The PDK used here is IHP SG13G2 with a modified .lib file: the timing, capacitance and power values were changed, while the .lef, .gds and wire RC files are unchanged. All results below are for the modified .lib, and differ from what the original PDK gives.

==> config.mk <==
export PLATFORM = ihp-sg13g2
export DESIGN_NAME = dma_chain_seq_flat
export DESIGN_NICKNAME = d
export VERILOG_FILES = /design/src/rtl/dma_pkg.sv /design/src/rtl/dma_chain_seq_if.sv /design/src/rtl/dma_desc_fifo.sv /design/src/rtl/dma_chain_seq.sv /design/src/flat_wrapper.sv
export SDC_FILE = /design/constraint.sdc
export NUM_CORES = 1
export LEC_CHECK = 0
export BUFFER_PORTS_ARGS = -buffer_cell sg13g2_buf_2
export CORE_UTILIZATION = 60
export CTS_BUF_LIST = sg13g2_buf_2
export CTS_CLUSTER_SIZE = 8
export DETAILED_ROUTE_END_ITERATION = 10
export GPL_TIMING_DRIVEN = 1
export HOLD_SLACK_MARGIN = 0.06
export LIB_FILES = /design/modified/sg13g2_stdcell_typ_1p20V_25C.lib
export PLACE_DENSITY = 0.85
export SLEW_MARGIN = 20
export SYNTH_ARGS = -nofsm -noshare
export SYNTH_HDL_FRONTEND = slang
export SYNTH_HIERARCHICAL = 1
export SYNTH_SLANG_ARGS = --single-unit
==> constraint.sdc <==
create_clock -name clk -period 2.1 [get_ports clk]
set_input_delay 0.42 -clock clk [delete_from_list [all_inputs] [get_ports clk]]
set_output_delay 0.42 -clock clk [all_outputs]
set_load 0.005 [all_outputs]
==> src/rtl/dma_pkg.sv <==
// Shared definitions for the DMA chain sequencer: register map, FSM encoding, STAT layout.
package dma_pkg;

    localparam logic [13:0] AdrCtrl   = 14'h3FE0;
    localparam logic [13:0] AdrDioa   = 14'h3FE1;
    localparam logic [13:0] AdrDmea   = 14'h3FE2;
    localparam logic [13:0] AdrDcnt   = 14'h3FE3;

    localparam logic [13:0] DmaAdrGo  = 14'h3FF0;
    localparam logic [13:0] DmaAdrIoa = 14'h3FF1;
    localparam logic [13:0] DmaAdrMea = 14'h3FF2;
    localparam logic [13:0] DmaAdrCnt = 14'h3FF3;

    localparam int unsigned StatEnBit    = 0;
    localparam int unsigned StatIrqEnBit = 1;
    localparam int unsigned StatDoneBit  = 2;
    localparam int unsigned StatBusyBit  = 3;
    localparam int unsigned StatCntLsb   = 4;
    localparam int unsigned StatOvfBit   = 7;
    localparam int unsigned CtrlClrBit   = 2;

    typedef enum logic [2:0] {
        StIdle    = 3'd0,
        StWIoa    = 3'd1,
        StWMea    = 3'd2,
        StWCnt    = 3'd3,
        StWGo     = 3'd4,
        StWSettle = 3'd5,
        StWDone   = 3'd6
    } seq_state_e;

    // GO register value: bit0 starts an io->mem read, bit1 a mem->io write.
    function automatic logic [31:0] go_word(input logic dir);
        return dir ? 32'h2 : 32'h1;
    endfunction

endpackage

==> src/rtl/dma_chain_seq_if.sv <==
// CPU io bus plus the merged write bus and status lines towards the DMA engine.
interface dma_chain_seq_if;
    logic        io_we;
    logic [15:2] io_wadr;
    logic [31:0] io_wdata;
    logic [15:2] io_radr;
    logic [31:0] io_rdata_in;
    logic [31:0] io_rdata;
    logic        dma_io_we;
    logic [15:2] dma_io_wadr;
    logic [31:0] dma_io_wdata;
    logic        dma_read_run;
    logic        dma_write_run;
    logic        seq_irq;

    modport slave (
        input  io_we, io_wadr, io_wdata, io_radr, io_rdata_in, dma_read_run, dma_write_run,
        output io_rdata, dma_io_we, dma_io_wadr, dma_io_wdata, seq_irq
    );

    modport master (
        output io_we, io_wadr, io_wdata, io_radr, io_rdata_in, dma_read_run, dma_write_run,
        input  io_rdata, dma_io_we, dma_io_wadr, dma_io_wdata, seq_irq
    );
endinterface

==> src/rtl/dma_desc_fifo.sv <==
// Descriptor queue; a push into a full queue is taken only when a pop happens in the same cycle.
module dma_desc_fifo #(
    parameter int unsigned WIDTH = 8,
    parameter int unsigned DEPTH = 4
) (
    input  logic                     clk,
    input  logic                     rst_n,
    input  logic                     clr,
    input  logic                     push,
    input  logic                     pop,
    input  logic [WIDTH-1:0]         din,
    output logic [WIDTH-1:0]         dout,
    output logic                     full,
    output logic                     empty,
    output logic [$clog2(DEPTH):0]   count
);
    localparam int unsigned AW = $clog2(DEPTH);
    localparam int unsigned CW = AW + 1;
    localparam logic [AW:0] DepthCnt = CW'(DEPTH);

    logic [WIDTH-1:0] mem_q [DEPTH];
    logic [AW-1:0]    wr_ptr_q, rd_ptr_q;
    logic [AW:0]      count_q;
    logic             do_wr, do_rd;

    assign full  = (count_q == DepthCnt);
    assign empty = (count_q == '0);
    assign count = count_q;
    assign dout  = mem_q[rd_ptr_q];
    assign do_rd = pop && !empty;
    assign do_wr = push && (!full || do_rd);

    always_ff @(posedge clk) begin
        if (do_wr) mem_q[wr_ptr_q] <= din;
    end

    always_ff @(posedge clk or negedge rst_n) begin
        if (!rst_n) begin
            wr_ptr_q <= '0;
            rd_ptr_q <= '0;
            count_q  <= '0;
        end else if (clr) begin
            wr_ptr_q <= '0;
            rd_ptr_q <= '0;
            count_q  <= '0;
        end else begin
            if (do_wr) wr_ptr_q <= wr_ptr_q + AW'(1);
            if (do_rd) rd_ptr_q <= rd_ptr_q + AW'(1);
            unique case ({do_wr, do_rd})
                2'b10:   count_q <= count_q + CW'(1);
                2'b01:   count_q <= count_q - CW'(1);
                default: count_q <= count_q;
            endcase
        end
    end
endmodule

==> src/rtl/dma_chain_seq.sv <==
// Chains queued DMA descriptors: programs IOA/MEA/CNT then GO into the DMA config registers,
// stealing bus cycles only when the CPU is not writing.
module dma_chain_seq
    import dma_pkg::*;
#(
    parameter int unsigned DWIDTH = 11,
    parameter int unsigned QDEPTH = 4
) (
    input  logic           clk,
    input  logic           rst_n,
    input  logic           rst_pipe,
    dma_chain_seq_if.slave bus
);
    localparam int unsigned CW    = $clog2(QDEPTH) + 1;
    localparam int unsigned DescW = 2 * DWIDTH + 20;

    logic              enable_q, irq_en_q, done_q, ovf_q;
    logic [17:0]       dioa_q;
    logic [DWIDTH-1:0] dmea_q;
    seq_state_e        state_q;
    logic [DescW-1:0]  cur_q, head, new_desc;
    logic              full, empty;
    logic [CW-1:0]     count;
    logic              rd_hit_q;
    logic [1:0]        rd_sel_q;

    logic wr_ctrl, wr_dioa, wr_dmea, wr_dcnt, clr_flags, pop, done_set;
    logic seq_we;
    logic [13:0] seq_adr;
    logic [31:0] seq_data, stat, local_rdata;

    assign wr_ctrl   = bus.io_we && (bus.io_wadr == AdrCtrl);
    assign wr_dioa   = bus.io_we && (bus.io_wadr == AdrDioa);
    assign wr_dmea   = bus.io_we && (bus.io_wadr == AdrDmea);
    assign wr_dcnt   = bus.io_we && (bus.io_wadr == AdrDcnt);
    assign clr_flags = wr_ctrl && bus.io_wdata[CtrlClrBit];
    assign pop       = (state_q == StIdle) && enable_q && !empty;
    assign done_set  = (state_q == StWDone) && !bus.dma_read_run && !bus.dma_write_run && empty;
    // Descriptor layout: {ioa[17:0], mea[DWIDTH-1:0], cnt[DWIDTH:0], dir}
    assign new_desc  = {dioa_q, dmea_q, bus.io_wdata[DWIDTH:0], bus.io_wdata[31]};

    dma_desc_fifo #(
        .WIDTH (DescW),
        .DEPTH (QDEPTH)
    ) u_fifo (
        .clk   (clk),
        .rst_n (rst_n),
        .clr   (rst_pipe),
        .push  (wr_dcnt),
        .pop   (pop),
        .din   (new_desc),
        .dout  (head),
        .full  (full),
        .empty (empty),
        .count (count)
    );

    always_ff @(posedge clk or negedge rst_n) begin
        if (!rst_n) begin
            enable_q <= 1'b0;
            irq_en_q <= 1'b0;
            ovf_q    <= 1'b0;
            dioa_q   <= '0;
            dmea_q   <= '0;
            rd_hit_q <= 1'b0;
            rd_sel_q <= '0;
        end else if (rst_pipe) begin
            enable_q <= 1'b0;
            irq_en_q <= 1'b0;
            ovf_q    <= 1'b0;
            dioa_q   <= '0;
            dmea_q   <= '0;
            rd_hit_q <= 1'b0;
            rd_sel_q <= '0;
        end else begin
            if (wr_ctrl) begin
                enable_q <= bus.io_wdata[0];
                irq_en_q <= bus.io_wdata[1];
            end
            if (wr_dioa) dioa_q <= bus.io_wdata[19:2];
            if (wr_dmea) dmea_q <= bus.io_wdata[DWIDTH+1:2];
            if (wr_dcnt && full && !pop) ovf_q <= 1'b1;
            else if (clr_flags)          ovf_q <= 1'b0;
            rd_hit_q <= (bus.io_radr[15:4] == AdrCtrl[13:2]);
            rd_sel_q <= bus.io_radr[3:2];
        end
    end

    always_ff @(posedge clk or negedge rst_n) begin
        if (!rst_n) begin
            state_q <= StIdle;
            cur_q   <= '0;
            done_q  <= 1'b0;
        end else if (rst_pipe) begin
            state_q <= StIdle;
            cur_q   <= '0;
            done_q  <= 1'b0;
        end else begin
            if (clr_flags) done_q <= 1'b0;
            if (done_set)  done_q <= 1'b1;
            unique case (state_q)
                StIdle: begin
                    if (pop) begin
                        cur_q   <= head;
                        state_q <= StWIoa;
                    end
                end
                StWIoa:    if (!bus.io_we) state_q <= StWMea;
                StWMea:    if (!bus.io_we) state_q <= StWCnt;
                StWCnt:    if (!bus.io_we) state_q <= StWGo;
                StWGo:     if (!bus.io_we) state_q <= StWSettle;
                StWSettle: state_q <= StWDone;
                StWDone:   if (!bus.dma_read_run && !bus.dma_write_run) state_q <= StIdle;
                default:   state_q <= StIdle;
            endcase
        end
    end

    always_comb begin
        seq_we   = 1'b0;
        seq_adr  = DmaAdrGo;
        seq_data = '0;
        case (state_q)
            StWIoa: begin
                seq_we   = 1'b1;
                seq_adr  = DmaAdrIoa;
                seq_data = {12'b0, cur_q[DescW-1 -: 18], 2'b00};
            end
            StWMea: begin
                seq_we   = 1'b1;
                seq_adr  = DmaAdrMea;
                seq_data = 32'({cur_q[2*DWIDTH+1:DWIDTH+2], 2'b00});
            end
            StWCnt: begin
                seq_we   = 1'b1;
                seq_adr  = DmaAdrCnt;
                seq_data = 32'(cur_q[DWIDTH+1:1]);
            end
            StWGo: begin
                seq_we   = 1'b1;
                seq_adr  = DmaAdrGo;
                seq_data = go_word(cur_q[0]);
            end
            default: ;
        endcase
    end

    // CPU always owns the bus in its write cycles; the FSM holds state until a free cycle.
    assign bus.dma_io_we    = bus.io_we | seq_we;
    assign bus.dma_io_wadr  = bus.io_we ? bus.io_wadr  : seq_adr;
    assign bus.dma_io_wdata = bus.io_we ? bus.io_wdata : seq_data;
    assign bus.seq_irq      = done_q & irq_en_q;

    always_comb begin
        stat                           = '0;
        stat[StatEnBit]                = enable_q;
        stat[StatIrqEnBit]             = irq_en_q;
        stat[StatDoneBit]              = done_q;
        stat[StatBusyBit]              = (state_q != StIdle);
        stat[StatCntLsb +: 3]          = 3'(count);
        stat[StatOvfBit]               = ovf_q;
        case (rd_sel_q)
            2'd0:    local_rdata = stat;
            2'd1:    local_rdata = {12'b0, dioa_q, 2'b00};
            2'd2:    local_rdata = 32'({dmea_q, 2'b00});
            default: local_rdata = '0;
        endcase
    end

    assign bus.io_rdata = rd_hit_q ? local_rdata : bus.io_rdata_in;
endmodule

==> src/flat_wrapper.sv <==
// flat-port wrapper written by rule: the top's interface ports become plain ports
module dma_chain_seq_flat import dma_pkg::*;
#(
    parameter int unsigned DWIDTH = 11,
    parameter int unsigned QDEPTH = 4
)
  (clk, rst_n, rst_pipe, bus_io_we, bus_io_wadr, bus_io_wdata, bus_io_radr, bus_io_rdata_in, bus_dma_read_run, bus_dma_write_run, bus_io_rdata, bus_dma_io_we, bus_dma_io_wadr, bus_dma_io_wdata, bus_seq_irq);
  dma_chain_seq_if bus_i ();
  input  logic clk;
  input  logic rst_n;
  input  logic rst_pipe;
  input wire logic [$bits(bus_i.io_we)-1:0] bus_io_we;
  input wire logic [$bits(bus_i.io_wadr)-1:0] bus_io_wadr;
  input wire logic [$bits(bus_i.io_wdata)-1:0] bus_io_wdata;
  input wire logic [$bits(bus_i.io_radr)-1:0] bus_io_radr;
  input wire logic [$bits(bus_i.io_rdata_in)-1:0] bus_io_rdata_in;
  input wire logic [$bits(bus_i.dma_read_run)-1:0] bus_dma_read_run;
  input wire logic [$bits(bus_i.dma_write_run)-1:0] bus_dma_write_run;
  output wire logic [$bits(bus_i.io_rdata)-1:0] bus_io_rdata;
  output wire logic [$bits(bus_i.dma_io_we)-1:0] bus_dma_io_we;
  output wire logic [$bits(bus_i.dma_io_wadr)-1:0] bus_dma_io_wadr;
  output wire logic [$bits(bus_i.dma_io_wdata)-1:0] bus_dma_io_wdata;
  output wire logic [$bits(bus_i.seq_irq)-1:0] bus_seq_irq;
  assign bus_i.io_we = bus_io_we;
  assign bus_i.io_wadr = bus_io_wadr;
  assign bus_i.io_wdata = bus_io_wdata;
  assign bus_i.io_radr = bus_io_radr;
  assign bus_i.io_rdata_in = bus_io_rdata_in;
  assign bus_i.dma_read_run = bus_dma_read_run;
  assign bus_i.dma_write_run = bus_dma_write_run;
  assign bus_io_rdata = bus_i.io_rdata;
  assign bus_dma_io_we = bus_i.dma_io_we;
  assign bus_dma_io_wadr = bus_i.dma_io_wadr;
  assign bus_dma_io_wdata = bus_i.dma_io_wdata;
  assign bus_seq_irq = bus_i.seq_irq;
  dma_chain_seq #(.DWIDTH(DWIDTH), .QDEPTH(QDEPTH)) u_core (.clk(clk), .rst_n(rst_n), .rst_pipe(rst_pipe), .bus(bus_i));
endmodule
==> ihp-sg13g2_excerpts/config.mk <==
# Excerpt of ihp-sg13g2/config.mk
# The design's config.mk overrides what is set with ?=.
export DONT_USE_CELLS += \
sg13g2_lgcp_1 \
sg13g2_sighold \
sg13g2_slgcp_1 \
sg13g2_dfrbp_2
export IO_PLACER_V ?= Metal2
export IO_PLACER_H ?= Metal3
export CORE_MARGIN ?= 17.5
export PLACE_DENSITY ?= 0.65
export MIN_ROUTING_LAYER    ?= Metal2
export MAX_ROUTING_LAYER    ?= Metal5
==> ihp-sg13g2_excerpts/tech.lef <==
# Excerpt of ihp-sg13g2/lef/sg13g2_tech.lef
LAYER Metal2
  TYPE ROUTING ;
  DIRECTION VERTICAL ;
  PITCH 0.48 ;
  WIDTH 0.20 ;
END Metal2
LAYER Metal3
  TYPE ROUTING ;
  DIRECTION HORIZONTAL ;
  PITCH 0.42 ;
  WIDTH 0.20 ;
END Metal3
LAYER Metal4
  TYPE ROUTING ;
  DIRECTION VERTICAL ;
  PITCH 0.48 ;
  WIDTH 0.20 ;
END Metal4
LAYER Metal5
  TYPE ROUTING ;
  DIRECTION HORIZONTAL ;
  PITCH 0.42 ;
  WIDTH 0.20 ;
END Metal5
# Excerpt of ihp-sg13g2/lef/sg13g2_stdcell.lef
SITE CoreSite
  CLASS CORE ;
  SIZE 0.48 BY 3.78 ;
END CoreSite
==> ihp-sg13g2_excerpts/setRC.tcl <==
# Excerpt of ihp-sg13g2/setRC.tcl
# kohm/um and pF/um, for estimates until the routed wires are extracted.
set_layer_rc -layer Metal2 -resistance 2.53519E-03 -capacitance 1.69121E-04
set_layer_rc -layer Metal3 -resistance 1.54329E-03 -capacitance 1.82832E-04
set_layer_rc -layer Metal4 -resistance 6.31424E-04 -capacitance 1.66454E-04
set_layer_rc -layer Metal5 -resistance 6.84051E-04 -capacitance 8.57431E-05
set_wire_rc -signal -resistance 2.07259E-03 -capacitance 1.73072E-04
set_wire_rc -clock -resistance 2.48603E-03 -capacitance 1.44812E-04
==> ihp-sg13g2_excerpts/modified/cells.lib <==
/* modified .lib: these are not the original PDK's values */
/* An excerpt, not the whole library; the values are the modified ones that the flow read. Cells:
   for some kinds of gate, the type with the most instances after synthesis (run 1). It also covers
   part of the worst setup path after layout (run 1). Delay tables are given for some arcs of that
   path, cut to the rows and columns near its slews and loads. Further tables are examples, with
   their first few index points only. Everything else is left out. */
/* /design/modified/sg13g2_stdcell_typ_1p20V_25C.lib (modified) */
library (sg13g2_stdcell_typ_1p20V_25C) {
  delay_model : table_lookup;
  capacitive_load_unit (1,pf);
  leakage_power_unit : "1pW";
  time_unit : "1ns";
  voltage_unit : "1V";
  input_threshold_pct_fall : 50;
  input_threshold_pct_rise : 50;
  nom_voltage : 1.2;
  output_threshold_pct_fall : 50;
  output_threshold_pct_rise : 50;
  slew_lower_threshold_pct_fall : 20;
  slew_lower_threshold_pct_rise : 20;
  slew_upper_threshold_pct_fall : 80;
  slew_upper_threshold_pct_rise : 80;
  power_lut_template (POWER_7x7ds1) {
    variable_1 : input_transition_time;
    variable_2 : total_output_net_capacitance;
  }
  lu_table_template (TIMING_DELAY_7x7ds1) {
    variable_1 : input_net_transition;
    variable_2 : total_output_net_capacitance;
  }
  power_lut_template (passive_POWER_7x1ds1) {
    variable_1 : input_transition_time;
  }
  cell (sg13g2_a21oi_1) {
    area : 9.072;
    cell_leakage_power : 73.2653;
    pin (Y) {
      direction : "output";
      function : "!((A1*A2)+B1)";
      max_capacitance : 0.3;
      timing () {
        related_pin : "A1";
        timing_sense : negative_unate;
        timing_type : combinational;
        cell_rise (TIMING_DELAY_7x7ds1) {
          index_1 ("0.0186, 0.0966, 0.174");
          index_2 ("0.001, 0.0234");
          values ( \
            "0.041281, 0.157259", \
            "0.0639301, 0.185823", \
            "0.0763282, 0.209838" \
          );
        }
      }
      internal_power () {
        related_pin : "B1";
        rise_power (POWER_7x7ds1) {
          index_1 ("0.0186, 0.0966, 0.174");
          index_2 ("0.001, 0.0234, 0.039");
          values ( \
            "0.00324103, 0.00388768, 0.00382803", \
            "0.00315512, 0.00352801, 0.00359743", \
            "0.00337768, 0.00341738, 0.00350338" \
          );
        }
      }
    }
    pin (A1) {
      direction : "input";
      capacitance : 0.0036167;
    }
    pin (A2) {
      direction : "input";
      capacitance : 0.00365939;
    }
    pin (B1) {
      direction : "input";
      capacitance : 0.00345395;
    }
  }
  cell (sg13g2_and2_1) {
    area : 9.072;
    cell_leakage_power : 89.4465;
    pin (X) {
      direction : "output";
      function : "(A*B)";
      max_capacitance : 0.3;
      timing () {
        related_pin : "A";
        timing_sense : positive_unate;
        timing_type : combinational;
        cell_rise (TIMING_DELAY_7x7ds1) {
          index_1 ("0.0186, 0.0966");
          index_2 ("0.001, 0.0234");
          values ( \
            "0.0543639, 0.110767", \
            "0.0807595, 0.137961" \
          );
        }
      }
    }
    pin (A) {
      direction : "input";
      capacitance : 0.00282224;
    }
    pin (B) {
      direction : "input";
      capacitance : 0.00281509;
    }
  }
  cell (sg13g2_buf_1) {
    area : 7.2576;
    cell_leakage_power : 62.8807;
    pin (X) {
      direction : "output";
      function : "A";
      max_capacitance : 0.3;
      timing () {
        related_pin : "A";
        timing_sense : positive_unate;
        timing_type : combinational;
        cell_rise (TIMING_DELAY_7x7ds1) {
          index_1 ("0.0186, 0.0966, 0.174");
          index_2 ("0.001, 0.0234, 0.039, 0.0648");
          values ( \
            "0.0323056, 0.0749548, 0.103279, 0.150032", \
            "0.0539333, 0.0969982, 0.125369, 0.172048", \
            "0.0674622, 0.111006, 0.139323, 0.186081" \
          );
        }
      }
    }
    pin (A) {
      direction : "input";
      capacitance : 0.00205968;
    }
  }
  cell (sg13g2_buf_2) {
    area : 9.072;
    pin (X) {
      direction : "output";
      function : "A";
      max_capacitance : 0.6;
      timing () {
        related_pin : "A";
        timing_sense : positive_unate;
        timing_type : combinational;
        cell_rise (TIMING_DELAY_7x7ds1) {
          index_1 ("0.0186, 0.0966, 0.174");
          index_2 ("0.001, 0.0468");
          values ( \
            "0.0364444, 0.0820313", \
            "0.0607805, 0.10707", \
            "0.0765265, 0.123779" \
          );
        }
      }
    }
    pin (A) {
      direction : "input";
      capacitance : 0.00238353;
    }
  }
  cell (sg13g2_dfrbpq_1) {
    area : 48.9888;
    cell_leakage_power : 459.464;
    pin (Q) {
      direction : "output";
      function : "IQ";
      max_capacitance : 0.3;
      timing () {
        related_pin : "CLK";
        timing_sense : non_unate;
        timing_type : rising_edge;
        cell_rise (TIMING_DELAY_7x7ds1) {
          index_1 ("0.0186, 0.0966, 0.174");
          index_2 ("0.001, 0.0234, 0.039");
          values ( \
            "0.0875347, 0.124071, 0.148328", \
            "0.108574, 0.145433, 0.169755", \
            "0.122949, 0.15974, 0.184056" \
          );
        }
      }
    }
    pin (CLK) {
      direction : "input";
      capacitance : 0.00304665;
      internal_power () {
        rise_power (passive_POWER_7x1ds1) {
          index_1 ("0.0186, 0.0966");
          values ( \
            "0.0177853, 0.0171634" \
          );
        }
      }
    }
    pin (D) {
      direction : "input";
      capacitance : 0.00156158;
    }
    pin (RESET_B) {
      direction : "input";
      capacitance : 0.00559533;
    }
    ff (IQ,IQN) {
      clear : "RESET_B'";
      clocked_on : "CLK";
      next_state : "D";
    }
  }
  cell (sg13g2_inv_1) {
    area : 5.4432;
    cell_leakage_power : 44.1022;
    pin (Y) {
      direction : "output";
      function : "!(A)";
      max_capacitance : 0.3;
      timing () {
        related_pin : "A";
        timing_sense : negative_unate;
        timing_type : combinational;
        cell_rise (TIMING_DELAY_7x7ds1) {
          index_1 ("0.0186, 0.0966");
          index_2 ("0.001, 0.0234, 0.039");
          values ( \
            "0.0119275, 0.0492402, 0.0743195", \
            "0.0231034, 0.0738798, 0.0999584" \
          );
        }
      }
    }
    pin (A) {
      direction : "input";
      capacitance : 0.00367034;
    }
  }
  cell (sg13g2_mux2_1) {
    area : 18.144;
    cell_leakage_power : 206.925;
    pin (X) {
      direction : "output";
      function : "(!S*A0)+(S*A1)";
      max_capacitance : 0.3;
      timing () {
        related_pin : "A0";
        timing_sense : positive_unate;
        timing_type : combinational;
        cell_rise (TIMING_DELAY_7x7ds1) {
          index_1 ("0.0186, 0.0966, 0.174");
          index_2 ("0.001, 0.0234");
          values ( \
            "0.0466575, 0.0883638", \
            "0.0676308, 0.109534", \
            "0.081903, 0.124333" \
          );
        }
      }
      internal_power () {
        related_pin : "S";
        rise_power (POWER_7x7ds1) {
          index_1 ("0.0186, 0.0966, 0.174");
          index_2 ("0.001, 0.0234, 0.039");
          values ( \
            "0.0104383, 0.010876, 0.0109076", \
            "0.0103332, 0.0107487, 0.0108159", \
            "0.0102974, 0.0106314, 0.0107023" \
          );
        }
      }
    }
    pin (A0) {
      direction : "input";
      capacitance : 0.00272494;
    }
    pin (A1) {
      direction : "input";
      capacitance : 0.00282692;
    }
    pin (S) {
      direction : "input";
      capacitance : 0.0049493;
    }
  }
  cell (sg13g2_nand2_1) {
    area : 7.2576;
    cell_leakage_power : 67.4338;
    pin (Y) {
      direction : "output";
      function : "!(A*B)";
      max_capacitance : 0.3;
      timing () {
        related_pin : "A";
        timing_sense : negative_unate;
        timing_type : combinational;
        cell_rise (TIMING_DELAY_7x7ds1) {
          index_1 ("0.0186, 0.0966, 0.174");
          index_2 ("0.001, 0.0234");
          values ( \
            "0.0186288, 0.0712254", \
            "0.0358386, 0.106201", \
            "0.044427, 0.133913" \
          );
        }
      }
    }
    pin (A) {
      direction : "input";
      capacitance : 0.00375171;
    }
    pin (B) {
      direction : "input";
      capacitance : 0.00387156;
    }
  }
  cell (sg13g2_nor2b_1) {
    area : 9.072;
    cell_leakage_power : 143.284;
    pin (Y) {
      direction : "output";
      function : "!(A+!B_N)";
      max_capacitance : 0.3;
      timing () {
        related_pin : "A";
        timing_sense : negative_unate;
        timing_type : combinational;
        cell_rise (TIMING_DELAY_7x7ds1) {
          index_1 ("0.0186, 0.0966");
          index_2 ("0.001, 0.0234");
          values ( \
            "0.0317898, 0.151279", \
            "0.0524287, 0.183024" \
          );
        }
      }
    }
    pin (A) {
      direction : "input";
      capacitance : 0.00342047;
    }
    pin (B_N) {
      direction : "input";
      capacitance : 0.00265114;
    }
  }
  cell (sg13g2_o21ai_1) {
    area : 9.072;
    cell_leakage_power : 124.107;
    pin (Y) {
      direction : "output";
      function : "!((A1+A2)*B1)";
      max_capacitance : 0.3;
      timing () {
        related_pin : "A1";
        timing_sense : negative_unate;
        timing_type : combinational;
        cell_rise (TIMING_DELAY_7x7ds1) {
          index_1 ("0.0186, 0.0966, 0.174");
          index_2 ("0.001, 0.0234");
          values ( \
            "0.0387681, 0.129704", \
            "0.055302, 0.148499", \
            "0.0660527, 0.164584" \
          );
        }
      }
    }
    pin (A1) {
      direction : "input";
      capacitance : 0.00418072;
    }
    pin (A2) {
      direction : "input";
      capacitance : 0.00414234;
    }
    pin (B1) {
      direction : "input";
      capacitance : 0.00397994;
    }
  }
  cell (sg13g2_or2_1) {
    area : 9.072;
    cell_leakage_power : 110.299;
    pin (X) {
      direction : "output";
      function : "(A+B)";
      max_capacitance : 0.3;
      timing () {
        related_pin : "A";
        timing_sense : positive_unate;
        timing_type : combinational;
        cell_rise (TIMING_DELAY_7x7ds1) {
          index_1 ("0.0186, 0.0966");
          index_2 ("0.001, 0.0234, 0.039");
          values ( \
            "0.0411477, 0.0893089, 0.121015", \
            "0.0682772, 0.11682, 0.148565" \
          );
        }
      }
    }
    pin (A) {
      direction : "input";
      capacitance : 0.00251812;
    }
    pin (B) {
      direction : "input";
      capacitance : 0.00234306;
    }
  }
  cell (sg13g2_tiehi) {
    area : 7.2576;
    cell_leakage_power : 32.517;
    pin (L_HI) {
      direction : "output";
      function : "1";
    }
  }
  cell (sg13g2_xnor2_1) {
    area : 14.5152;
    cell_leakage_power : 181.133;
    pin (Y) {
      direction : "output";
      function : "!(A^B)";
      max_capacitance : 0.3;
      timing () {
        related_pin : "A";
        timing_sense : non_unate;
        timing_type : combinational;
        cell_rise (TIMING_DELAY_7x7ds1) {
          index_1 ("0.0186, 0.0966, 0.174");
          index_2 ("0.001, 0.0234, 0.039");
          values ( \
            "0.0429729, 0.147268, 0.218314", \
            "0.0647309, 0.172681, 0.244014", \
            "0.0782473, 0.19463, 0.26658" \
          );
        }
      }
    }
    pin (A) {
      direction : "input";
      capacitance : 0.00489096;
    }
    pin (B) {
      direction : "input";
      capacitance : 0.00442683;
    }
  }
}
(results with the modified .lib)
The excerpt's cells in the synthesized netlist (run 1)
{ "synth_cell_usage": {"columns": ["cell", "count", "total_area_um2"], "rows": [
  ["dfrbpq_1", 256, 12541.1],
  ["mux2_1", 111, 2014.0],
  ["nand2_1", 98, 711.2],
  ["a21oi_1", 92, 834.6],
  ["o21ai_1", 61, 553.4],
  ["buf_1", 42, 304.8],
  ["nor2b_1", 26, 235.9],
  ["inv_1", 24, 130.6],
  ["and2_1", 21, 190.5],
  ["buf_2", 20, 181.4],
  ["xnor2_1", 3, 43.5],
  ["or2_1", 2, 18.1],
  ["tiehi", 1, 7.3],
  ["types not in the excerpt (24)", 305, 5730.6],
  ["all cells", 1062, 23497.2]
]} }

Cell delays on the worst setup path of the routed design (run 1)
Loads are pin plus wire capacitance. Wire resistance can move a delay away from a plain table lookup.
{ "layout_launch": {"path_type": "input to output", "port_arrival_ns": 0.4200} }
{ "layout_arcs": {"columns": ["cell", "arc", "edges", "input_wire_delay_ns", "input_slew_ns", "fanout", "load_pF", "arc_delay_ns", "t_out_ns"], "rows": [
  ["buf_2", "A to X", "rise to rise", 0.0000, 0.0001, 4, 0.0343, 0.0629, 0.4829],
  ["buf_1", "A to X", "rise to rise", 0.0014, 0.0509, 7, 0.0320, 0.0995, 0.5839],
  ["buf_1", "A to X", "rise to rise", 0.0001, 0.0885, 8, 0.0541, 0.1491, 0.7331],
  ["buf_1", "A to X", "rise to rise", 0.0006, 0.1460, 8, 0.0417, 0.1389, 0.8726],
  ["buf_1", "A to X", "rise to rise", 0.0002, 0.1140, 6, 0.0256, 0.1041, 0.9769],
  ["buf_1", "A to X", "rise to rise", 0.0002, 0.0721, 8, 0.0343, 0.1097, 1.0868],
  ["buf_1", "A to X", "rise to rise", 0.0004, 0.0945, 8, 0.0325, 0.1128, 1.2000],
  ["and2_1", "A to X", "rise to rise", 0.0003, 0.0899, 1, 0.0080, 0.0962, 1.2965],
  ["buf_2", "A to X", "rise to rise", 0.0001, 0.0375, 1, 0.0093, 0.0506, 1.3472]
]} }
{ "layout_path_end": {"arrival_time_ns": 1.3473, "required_ns": 1.6800, "path_slack_ns": 0.3327} }

(results with the modified .lib)
==> results of run 1 <==
cell usage after synthesis, drive strengths merged, types with 3 or more instances:
master / n
nand4: 7
mux4: 42
nand2: 98
nor3: 5
buf: 92
a21oi: 92
nand3: 47
xor2: 3
nor2: 26
nand2b: 19
inv: 24
mux2: 185
o21ai: 61
dfrbpq: 256
xnor2: 3
nand3b: 4
and2: 21
a22oi: 30
nor4: 4
and4: 5
or2: 3
nor2b: 28
worst paths after layout:
path,startpoint,end,slack [ps],cells after the start
max in group asynchronous,rst_n,u_core/cur_q[30],1290,5
min in group asynchronous,rst_n,u_core/u_fifo/count[0],290,1
worst max register to register,u_core/u_fifo/count[1],u_core/u_fifo/mem_q[0][8],570,10
worst max-delay path,bus_io_we,bus_dma_io_wdata[29],330,9
worst min register to register,u_core/u_fifo/mem_q[1][32],u_core/u_fifo/mem_q[1][32],180,1
worst min-delay path,u_core/u_fifo/mem_q[1][32],u_core/u_fifo/mem_q[1][32],180,1
area by class of cell:
type,instances,area share (%)
flip-flops and latches,256,47.08
clock inverters,15,0.3133
clock buffers,97,3.303
multi-input cells,689,34.76
repair buffers,301,9.474
tie cells,168,4.577
inverters,24,0.4904
flip-flops by register name, summed over array words and instances (netlist names), 2 cells and up:
| signal | flops |
|---|---|
| u_core/u_fifo/count | 3 |
| u_core/dmea_q | 11 |
| u_core/rd_sel_q | 2 |
| u_core/u_fifo/mem_q | 168 |
| u_core/dioa_q | 18 |
| u_core/cur_q | 42 |
| u_core/state_q | 3 |
| u_core/u_fifo/wr_ptr_q | 2 |
| u_core/u_fifo/rd_ptr_q | 2 |
per-stage QoR:
step	setup WS (ps)	hold WS (ps)	instance area (µm²)	utilization [%]	total power, W
CTS	339.6	177.7	26640	70.04	0.01364
floorplan	718.0	166.7	24710	-	0.01092
global route	259.4	179.9	26640	70.04	0.01391
global placement	416.2	171.3	25680	67.51	0.01116
detailed placement	350.2	172.2	25680	67.51	0.01117
finish	332.7	176.5	26640	70.04	0.01368
power groups by stage:
stage               combinational [W]  sequential [W]  clock (W)
floorplan                    0.000188          0.0107          0
global placement             0.000426          0.0107          0
detailed placement           0.000435          0.0107          0
CTS                          0.000437          0.0106    0.00258
global route                 0.000478          0.0106    0.00282
finish                       0.000445          0.0106    0.00261
layer usage:
layer | routed length [µm] | part of all wire [%]
Metal2 | 25260 | 53
Metal5 | 25 | 0.052
Metal3 | 21130 | 44
Metal4 | 1387 | 2.9
worst max-delay path: cells and delay by family:
family	cells	cell delay [ps]
simple gates	1	100
buf+inv	8	820
kinds of logic (layout without fill, tap and decap cells):
group	after synthesis	after routing	share of synthesized area, %
simple gates	270	270	9.907
flops	256	256	53.37
mux	227	227	21.67
compound gates	186	186	7.462
buf+inv	116	437	7.189
xor+xnor	6	6	0.3706
other cells	1	168	0.03089
==> metrics.cfg, run 1 <==
[critical_path]
cp_data_arrival_time_ps=1350
crit_fanout=8
critPathSlowestCell=buf_1
max_stage_delay_ps=150
crit_chain=buf_2 -> buf_1 -> buf_1 -> buf_1 -> buf_1 -> buf_1 -> buf_1 -> and2_1 -> buf_2
endpoint_kind=output pin
worstPathRequired_ps=1680
startpoint_type=primary input
crit_type=in2out
crit_top_cell=buf_1

[floorplanning]
tap_cells=0
io_pins=178
num_rows=51
core_area_mm2=0.03803
die_w_um=232.9
die_h_um=232.9
start_util_pct=61.79
die_area_mm2=0.05424

[synthesis]
yosys.area.top_type=dfrbpq_1
synth.area.top_cells=dfrbpq_1 (53%), mux2_1 (8.6%), mux4_1 (6.8%)
ys_ff_latch=256
synth_top_area_share_pct=53.37
synth_cell_types=37
ys.flop_type=dfrbpq_1
synth_area_per_cell_um2=22.13
syn_area_mm2=0.02350
synthCells=1062
yosysSeqAreaShare_pct=53.37
yosysWarnings=5

[route]
num_vias=9535
antenna_left=0
wl_um=47800
route.detailed.wl_per_inst_um=30.84
first_iter_violations=619
vias_per_cell=6.152
remaining_drc_errors=0
dr.pass1.iters=5

[global_routing]
grtUsagemetal2_pct=28.27
top_usage_layer=Metal2
grt-ovfl-total=0
grt_first_pass_wirelength_um=72110
grt_max_degree=17
grt_antenna_before_repair=0
track_usage_pct=11.48
grt_pass1_vias=9847
gr-usage-metal4_pct=0.1122
grt.metal3_usage_pct=18.53

[place]
io_buffer_count=177
gp_congestion=0.5967
dp_cells=1438
dp_hpwl_um=36700

[run_status]
status=finished with violations
failed_checks=fanout limit

[timing]
finalCriticalPeriod_ps=1767
clock_skew_ps=22.09
hold_viol=0
fin_crit_sh_pct=84.16
drv_slew=0
rsz0062_at_grt=no
worst-slew-pin-transition_ps=454.5
slew_headroom_pct=81.87
finalSetupViolations=0
finalSetupTns_ps=0
max_freq_ghz=0.5658
drv_fanout=1

[cells_and_area]
final_common_cell=buf_2
finalNonFillerCells=1550
drive_gt1_share_pct=23.35
seqCellArea_mm2=0.01254
n_antenna_cell=0
syn_to_final_growth_pct=13.37
final_cell_mix=buf_2 (280), dfrbpq_1 (256), tiehi (168), buf_1 (117), mux2_1 (111)
nFillCells=1681
nets=1621
multi_input_area_mm2=0.009261

[cts]
cts.clk_slew.worst_paths_ps=30
cts_tree=done
cts_inserted_buffers=83
clockBufferDepth=3
clock-sinks=256
clkLatencyLatePin_ps=290
htree_levels=4
cts_hold_buffers=0
post_cts_resized=0
postCtsSetupBuffers=0
root_buffer=buf_2

[power]
powerDensity_mw_per_mm2=513.6
seqPwrFrac_pct=77.7
p_sw_share_pct=11.10
p_clk_share_pct=19.1
combPwrFrac_pct=3.3
p_sw_w=0.001519
leakage_nw=551.9
ir_drop_mv=7.512
power.internal_w=0.01216

[hold_path]
min_path_type=reg2reg

[job]
cap_violations=0

Note: power is estimated with default switching activity, not from simulation.
==> run 2, diff against run 1 <==
CORE_UTILIZATION = 59   (was 60)
PLACE_DENSITY = 0.83   (was 0.85)
clock period = 1.64 ns   (was 2.1 ns; I/O delays follow)
(results with the modified .lib)
==> run 2 against run 1 <==
The run still ends with fanout limit unresolved. Sequential cell count did not move. Cell count rose by 0.97%. Critical path depth fell by 3. Via count rose by 0.45%. Highest routed layer unchanged.
==> metrics.cfg, run 2 (same netlist as run 1, synthesis figures left out) <==
[run_status]
status=finished with violations  ; unchanged
failed_checks=fanout limit  ; unchanged

[cells_and_area]
multi_input_area_mm2=0.009261  ; unchanged
final_cell_area_mm2=0.02677  ; was 0.02664 mm²
top_regs=u_core/u_fifo/mem_q (168), u_core/cur_q (42), u_core/dioa_q (18)  ; unchanged
largest_register=u_core/u_fifo/mem_q  ; unchanged
final_cell_mix=buf_2 (290), dfrbpq_1 (256), tiehi (168), buf_1 (116), mux2_1 (111)  ; was buf_2 (280), dfrbpq_1 (256), tiehi (168), buf_1 (117), mux2_1 (111)
final_common_cell=buf_2  ; unchanged
largest_register_ff_count=168  ; unchanged
finalNonFillerCells=1565  ; was 1550
nets=1631  ; was 1621
n_antenna_cell=0  ; unchanged
seqCellArea_mm2=0.01254  ; unchanged
drive_gt1_share_pct=24.03  ; was 23.35%
syn_to_final_growth_pct=13.92  ; was 13.37%
nFillCells=1771  ; was 1681

[place]
placed_cell_area_mm2=0.02577  ; was 0.02568 mm²
pre_cts_ws_ps=134.4  ; was 350.2 ps
gp_congestion=0.6140  ; was 0.5967
dp_hpwl_um=36700  ; about the same
dp_cells=1448  ; was 1438
io_buffer_count=177  ; unchanged

[route]
first_iter_violations=509  ; was 619
antenna_left=0  ; unchanged
dr.pass1.iters=5  ; unchanged
vias_per_cell=6.120  ; was 6.152
route.detailed.wl_per_inst_um=30.61  ; was 30.84 µm
num_vias=9578  ; was 9535
wl_um=47910  ; was 47800 µm
remaining_drc_errors=0  ; unchanged

[global_routing]
grtUsagemetal2_pct=27.41  ; was 28.27%
gr-usage-metal4_pct=0.3401  ; was 0.1122%
grt_antenna_before_repair=0  ; unchanged
grt-ovfl-total=0  ; unchanged
top_usage_layer=Metal2  ; unchanged
grt.metal3_usage_pct=18.64  ; was 18.53%
grt_first_pass_wirelength_um=72360  ; was 72110 µm
track_usage_pct=11.38  ; was 11.48%
grt_pass1_vias=9892  ; was 9847
grt_max_degree=17  ; unchanged

[critical_path]
r2r_slack_ps=370  ; was 570 ps
rr_startpoint=u_core/u_fifo/count[2]  ; was u_core/u_fifo/count[1]
r2r_end=u_core/u_fifo/mem_q[2][9]  ; was u_core/u_fifo/mem_q[0][8]
endpoint_kind=output pin  ; unchanged
crit_fanout=8  ; unchanged
startpoint_type=flip-flop  ; was primary input
reg2reg_depth=10  ; unchanged
crit_type=reg2out  ; was in2out
worstPathRequired_ps=1310  ; was 1680 ps
cp_data_arrival_time_ps=1150  ; was 1350 ps

[floorplanning]
die_h_um=234.6  ; was 232.9 µm
num_rows=52  ; was 51
start_util_pct=60.01  ; was 61.79%
core_area_mm2=0.03915  ; was 0.03803 mm²
die_w_um=234.6  ; was 232.9 µm
io_pins=178  ; unchanged
tap_cells=0  ; unchanged
die_area_mm2=0.05502  ; was 0.05424 mm²

[cts]
cts_tree=done  ; unchanged
clkLatencyLatePin_ps=290  ; about the same
cts_hold_buffers=0  ; unchanged
root_buffer=buf_2  ; unchanged
cts.clk_slew.worst_paths_ps=40  ; was 30 ps
post_cts_resized=0  ; unchanged
postCtsSetupBuffers=0  ; unchanged
cts_inserted_buffers=83  ; unchanged
clock-sinks=256  ; unchanged
clockBufferDepth=3  ; unchanged
htree_levels=4  ; unchanged

[power]
powerDensity_mw_per_mm2=655.9  ; was 513.6 mW/mm²
ir_drop_mv=16.15  ; was 7.512 mV
leakage_nw=586.7  ; was 551.9 nW

[timing]
fin_ws_ps=159.0  ; was 332.7 ps
slew_headroom_pct=85.66  ; was 81.87%
fin_crit_sh_pct=90.30
whs_ps=150.0  ; was 176.5 ps
drv_fanout=1  ; unchanged
finalCriticalPeriod_ps=1481
finalSetupViolations=0  ; unchanged
clock_skew_ps=15.62  ; was 22.09 ps
max_freq_ghz=0.6752
hold_viol=0  ; unchanged
drv_slew=0  ; unchanged
finalSetupTns_ps=0  ; unchanged
worst-slew-pin-transition_ps=359.6  ; was 454.5 ps
rsz0062_at_grt=no  ; unchanged

[hold_path]
hp-start=bus_io_radr[1]  ; was u_core/u_fifo/mem_q[1][32]
hold_depth=2  ; was 1
min_path_type=in2reg  ; was reg2reg
hold_path_end=u_core/rd_sel_q[1]  ; was u_core/u_fifo/mem_q[1][32]

[job]
cap_violations=0  ; unchanged

==> run 2: cell types whose count changed in the layout (fill, tap and decap cells not counted) <==
cell	delta
buf_4	+1
inv_1	+2
buf_2	+10
inv_2	+3
buf_1	-1
==> run 2: stage by stage <==
step	util, %	power [W]
floorplan	-	0.01398
global placement	65.82	0.01429
detailed placement	65.82	0.01430
CTS	68.37	0.01751
global route	68.37	0.01786
finish	68.37	0.01756
==> run 2: worst max-delay path: stages (launching register included) <==
cell and delay (ps):
dfrbpq_1 130, buf_1 140, nor2b_1 290, nand3_1 110, a21oi_1 70, a21o_1 80, buf_2 50
==> run 2: how the worst max path moves through the flow <==
stage	start	to	slack, ps	depth (start not counted)
3_3_place_gp	bus_io_we	u_core/u_fifo/mem_q[1][40]	160	10
3_5_place_dp	bus_io_we	u_core/u_fifo/mem_q[0][37]	130	9
2_1_floorplan	bus_io_wadr[7]	u_core/u_fifo/mem_q[1][24]	350	12
4_1_cts	u_core/state_q[0]	bus_dma_io_wdata[1]	150	6
6_report	u_core/state_q[0]	bus_dma_io_wdata[1]	160	6
5_1_grt	u_core/state_q[0]	bus_dma_io_wdata[1]	40	6
==> run 2: area by class of cell <==
class / instances / share of cell area (%)
Sequential cell: 256 / 46.85
Multi-Input combinational cell: 689 / 34.59
Timing Repair Buffer: 311 / 9.794
Tie cell: 168 / 4.555
Clock buffer: 97 / 3.287
Inverter: 24 / 0.4880
Clock inverter: 20 / 0.4338
==> run 2: where the power goes <==
part	total, W	internal (W)	switching, W
clock network	0.00339	0.00173	0.00165
logic	0.000569	0.000262	0.000307
registers	0.0136	0.0136	0.00000532
==> run 2: layer usage <==
metal | routed length, µm | share of wire, % | vias to the layer above
Metal5 | 55 | 0.11 | -
Metal2 | 24410 | 51 | 4478
Metal1 | - | - | 4809
Metal4 | 1831 | 3.8 | 6
Metal3 | 21620 | 45 | 285
==> run 3, diff against run 2 <==
PLACE_DENSITY = 0.84   (was 0.83)
SYNTH_HIERARCHICAL = default   (was 1)
(results with the modified .lib)
==> run 3 against run 2 <==
The run still ends with fanout limit unresolved. Combinational power fell by 15%. Largest power group unchanged. First-iteration DRC count rose by 31%. Via count fell by 3.4%. Highest routed layer unchanged.
==> metrics.cfg, run 3 <==
[floorplanning]
start_util_pct=60.65  ; was 60.01%
core_area_mm2=0.03794  ; was 0.03915 mm²
io_pins=178  ; unchanged
tap_cells=0  ; unchanged
num_rows=51  ; was 52
die_h_um=232.5  ; was 234.6 µm
die_area_mm2=0.05404  ; was 0.05502 mm²
die_w_um=232.5  ; was 234.6 µm

[cells_and_area]
largest_register_ff_count=168  ; unchanged
final_common_cell=buf_2  ; unchanged
multi_input_area_mm2=0.009045  ; was 0.009261 mm²
finalNonFillerCells=1558  ; was 1565
top_regs=u_core.u_fifo.mem_q (168), u_core.cur_q (42), u_core.dioa_q (18)  ; was u_core/u_fifo/mem_q (168), u_core/cur_q (42), u_core/dioa_q (18)
nets=1620  ; was 1631
final_cell_mix=buf_2 (283), dfrbpq_1 (256), mux2_1 (189), tiehi (168), nand2_1 (164)  ; was buf_2 (290), dfrbpq_1 (256), tiehi (168), buf_1 (116), mux2_1 (111)
seqCellArea_mm2=0.01254  ; unchanged
drive_gt1_share_pct=19.06  ; was 24.03%
nFillCells=1681  ; was 1771
n_antenna_cell=0  ; unchanged
syn_to_final_growth_pct=15.16  ; was 13.92%
largest_register=u_core.u_fifo.mem_q  ; was u_core/u_fifo/mem_q

[critical_path]
worstPathRequired_ps=1310  ; about the same
r2r_slack_ps=430  ; was 370 ps
endpoint_kind=output pin  ; unchanged
critical_path.startpoint=u_core.rd_sel_q[0]  ; was u_core/state_q[0]
crit_fanout=7  ; was 8
reg2reg_depth=7  ; was 10
startpoint_type=flip-flop  ; unchanged
r2r_end=u_core.u_fifo.mem_q[2][12]  ; was u_core/u_fifo/mem_q[2][9]
worstSetupEndpoint=bus_io_rdata[7]  ; was bus_dma_io_wdata[1]
cp_data_arrival_time_ps=1200  ; was 1150 ps
rr_startpoint=u_core.state_q[1]  ; was u_core/u_fifo/count[2]
crit_type=reg2out  ; unchanged

[hold_path]
min_path_type=in2reg  ; unchanged

[cts]
htree_levels=4  ; unchanged
clockBufferDepth=3  ; unchanged
cts_tree=done  ; unchanged
cts_inserted_buffers=84  ; was 83
cts.clk_slew.worst_paths_ps=40  ; about the same
post_cts_resized=0  ; unchanged
postCtsSetupBuffers=0  ; unchanged
clkLatencyLatePin_ps=290  ; about the same
clock-sinks=256  ; unchanged
root_buffer=buf_2  ; unchanged
cts_hold_buffers=0  ; unchanged

[route]
dr.pass1.iters=5  ; unchanged
num_vias=9251  ; was 9578
antenna_left=0  ; unchanged
wl_metal3_um=19090  ; was 21620 µm
remaining_drc_errors=0  ; unchanged
wl_um=45200  ; was 47910 µm
route.detailed.wl_per_inst_um=29.01  ; was 30.61 µm
wl_metal2_um=24750  ; was 24410 µm
wl_metal4_um=1320  ; was 1831 µm
vias_per_cell=5.938  ; was 6.120
first_iter_violations=667  ; was 509

[synthesis]
synth.area.top_cells=dfrbpq_1 (55%), mux2_1 (15%), mux4_1 (7.0%)  ; was dfrbpq_1 (53%), mux2_1 (8.6%), mux4_1 (6.8%)
synth_top_cells_by_count=dfrbpq_1 (256), mux2_1 (189), nand2_1 (164), buf_1 (101), a21oi_1 (91)  ; was dfrbpq_1 (256), mux2_1 (111), nand2_1 (98), a21oi_1 (92), mux2_2 (74)
synthCells=1099  ; was 1062
ys_ff_latch=256  ; unchanged
synth_area_per_cell_um2=20.94  ; was 22.13 µm²
yosys.area.top_type=dfrbpq_1  ; unchanged
yosysSeqAreaShare_pct=54.51  ; was 53.37%
ys.flop_type=dfrbpq_1  ; unchanged
synth_top_area_share_pct=54.51  ; was 53.37%
yosysMostFrequentCell=dfrbpq_1  ; unchanged
syn_area_mm2=0.02301  ; was 0.02350 mm²
synth_cell_types=35  ; was 37
yosysWarnings=1  ; was 5

[run_status]
failed_checks=fanout limit  ; unchanged
status=finished with violations  ; unchanged

[timing]
max_freq_ghz=0.6564  ; was 0.6752 GHz
finalSetupViolations=0  ; unchanged
worst-slew-pin-transition_ps=337.1  ; was 359.6 ps
drv_fanout=1  ; unchanged
fin_crit_sh_pct=92.90  ; was 90.30%
rsz0062_at_grt=no  ; unchanged
finalCriticalPeriod_ps=1524  ; was 1481 ps
clock_skew_ps=17.84  ; was 15.62 ps
hold_viol=0  ; unchanged
drv_slew=0  ; unchanged
finalSetupTns_ps=0  ; unchanged
slew_headroom_pct=86.56  ; was 85.66%

[global_routing]
grt_antenna_before_repair=0  ; unchanged
grtUsagemetal2_pct=27.81  ; was 27.41%
grt.metal3_usage_pct=16.76  ; was 18.64%
grt-ovfl-total=0  ; unchanged
grt_max_degree=17  ; unchanged
grt_first_pass_wirelength_um=68740  ; was 72360 µm
gr-usage-metal4_pct=0.2334  ; was 0.3401%
grt_pass1_vias=9534  ; was 9892
track_usage_pct=10.91  ; was 11.38%
top_usage_layer=Metal2  ; unchanged

[power]
powerDensity_mw_per_mm2=659.6  ; was 655.9 mW/mm²
ir_drop_mv=11.07  ; was 16.15 mV
leakage_nw=547.7  ; was 586.7 nW

[place]
io_buffer_count=177  ; unchanged
gp_congestion=0.5864  ; was 0.6140
dp_cells=1436  ; was 1448
dp_hpwl_um=35440  ; was 36700 µm

[job]
cap_violations=0  ; unchanged

## run 3: area by class of cell
class                           count  share of cell area [%]
Sequential cell                   256                   47.33
Clock inverter                     25                  0.5409
Multi-Input combinational cell    688                   34.13
Inverter                           23                  0.4725
Tie cell                          168                   4.601
Clock buffer                       97                   3.321
Timing Repair Buffer              301                   9.600
## run 3: per-stage QoR
stage	hold slack, ps	util (%)	power, W	area [µm²]	setup WS, ps
detailed placement	172.3	67.14	0.01421	25470	135.3
global route	78.19	69.84	0.01778	26500	6.179
floorplan	166.7	-	0.01393	24220	483.0
global placement	171.4	67.14	0.01420	25470	142.2
CTS	124.9	69.84	0.01744	26500	117.0
finish	136.9	69.84	0.01748	26500	116.5
## run 3: worst min-delay path by stage
stage,from,end,slack [ps],cells after the start
detailed placement,u_core.u_fifo.mem_q[0][27],u_core.u_fifo.mem_q[0][27],170,1
floorplan,u_core.u_fifo.mem_q[1][10],u_core.u_fifo.mem_q[1][10],170,1
finish,bus_io_radr[12],u_core.rd_hit_q,140,3
global placement,u_core.u_fifo.mem_q[0][41],u_core.u_fifo.mem_q[0][41],170,1
global route,bus_io_radr[1],u_core.rd_sel_q[1],80,2
CTS,bus_io_radr[1],u_core.rd_sel_q[1],120,2
## run 3: power breakdown
part           switching, W  internal (W)
combinational      0.000261      0.000225
sequential       0.00000143        0.0136
clock               0.00165       0.00175
## run 3: cells by family after synthesis
group                  synth area share, %
multiplexers                         21.86
flip-flops                           54.51
buffers and inverters                6.151
XOR/XNOR                            0.1893
other                              0.03154
AO/OA/AOI/OAI                        6.320
AND/OR/NAND/NOR                      10.94
## run 3: worst max-delay path, cell delays in order, from the launching register on
cell and delay, ps:
dfrbpq_1 130, inv_1 90, nor2_1 270, buf_1 150, a22oi_1 120, a21oi_1 80, buf_2 50
## run 3: routing by layer
layer	vias up	part of all wire, %
Metal1	4736	-
Metal5	-	0.10
Metal4	2	2.9
Metal2	4268	55
Metal3	245	42
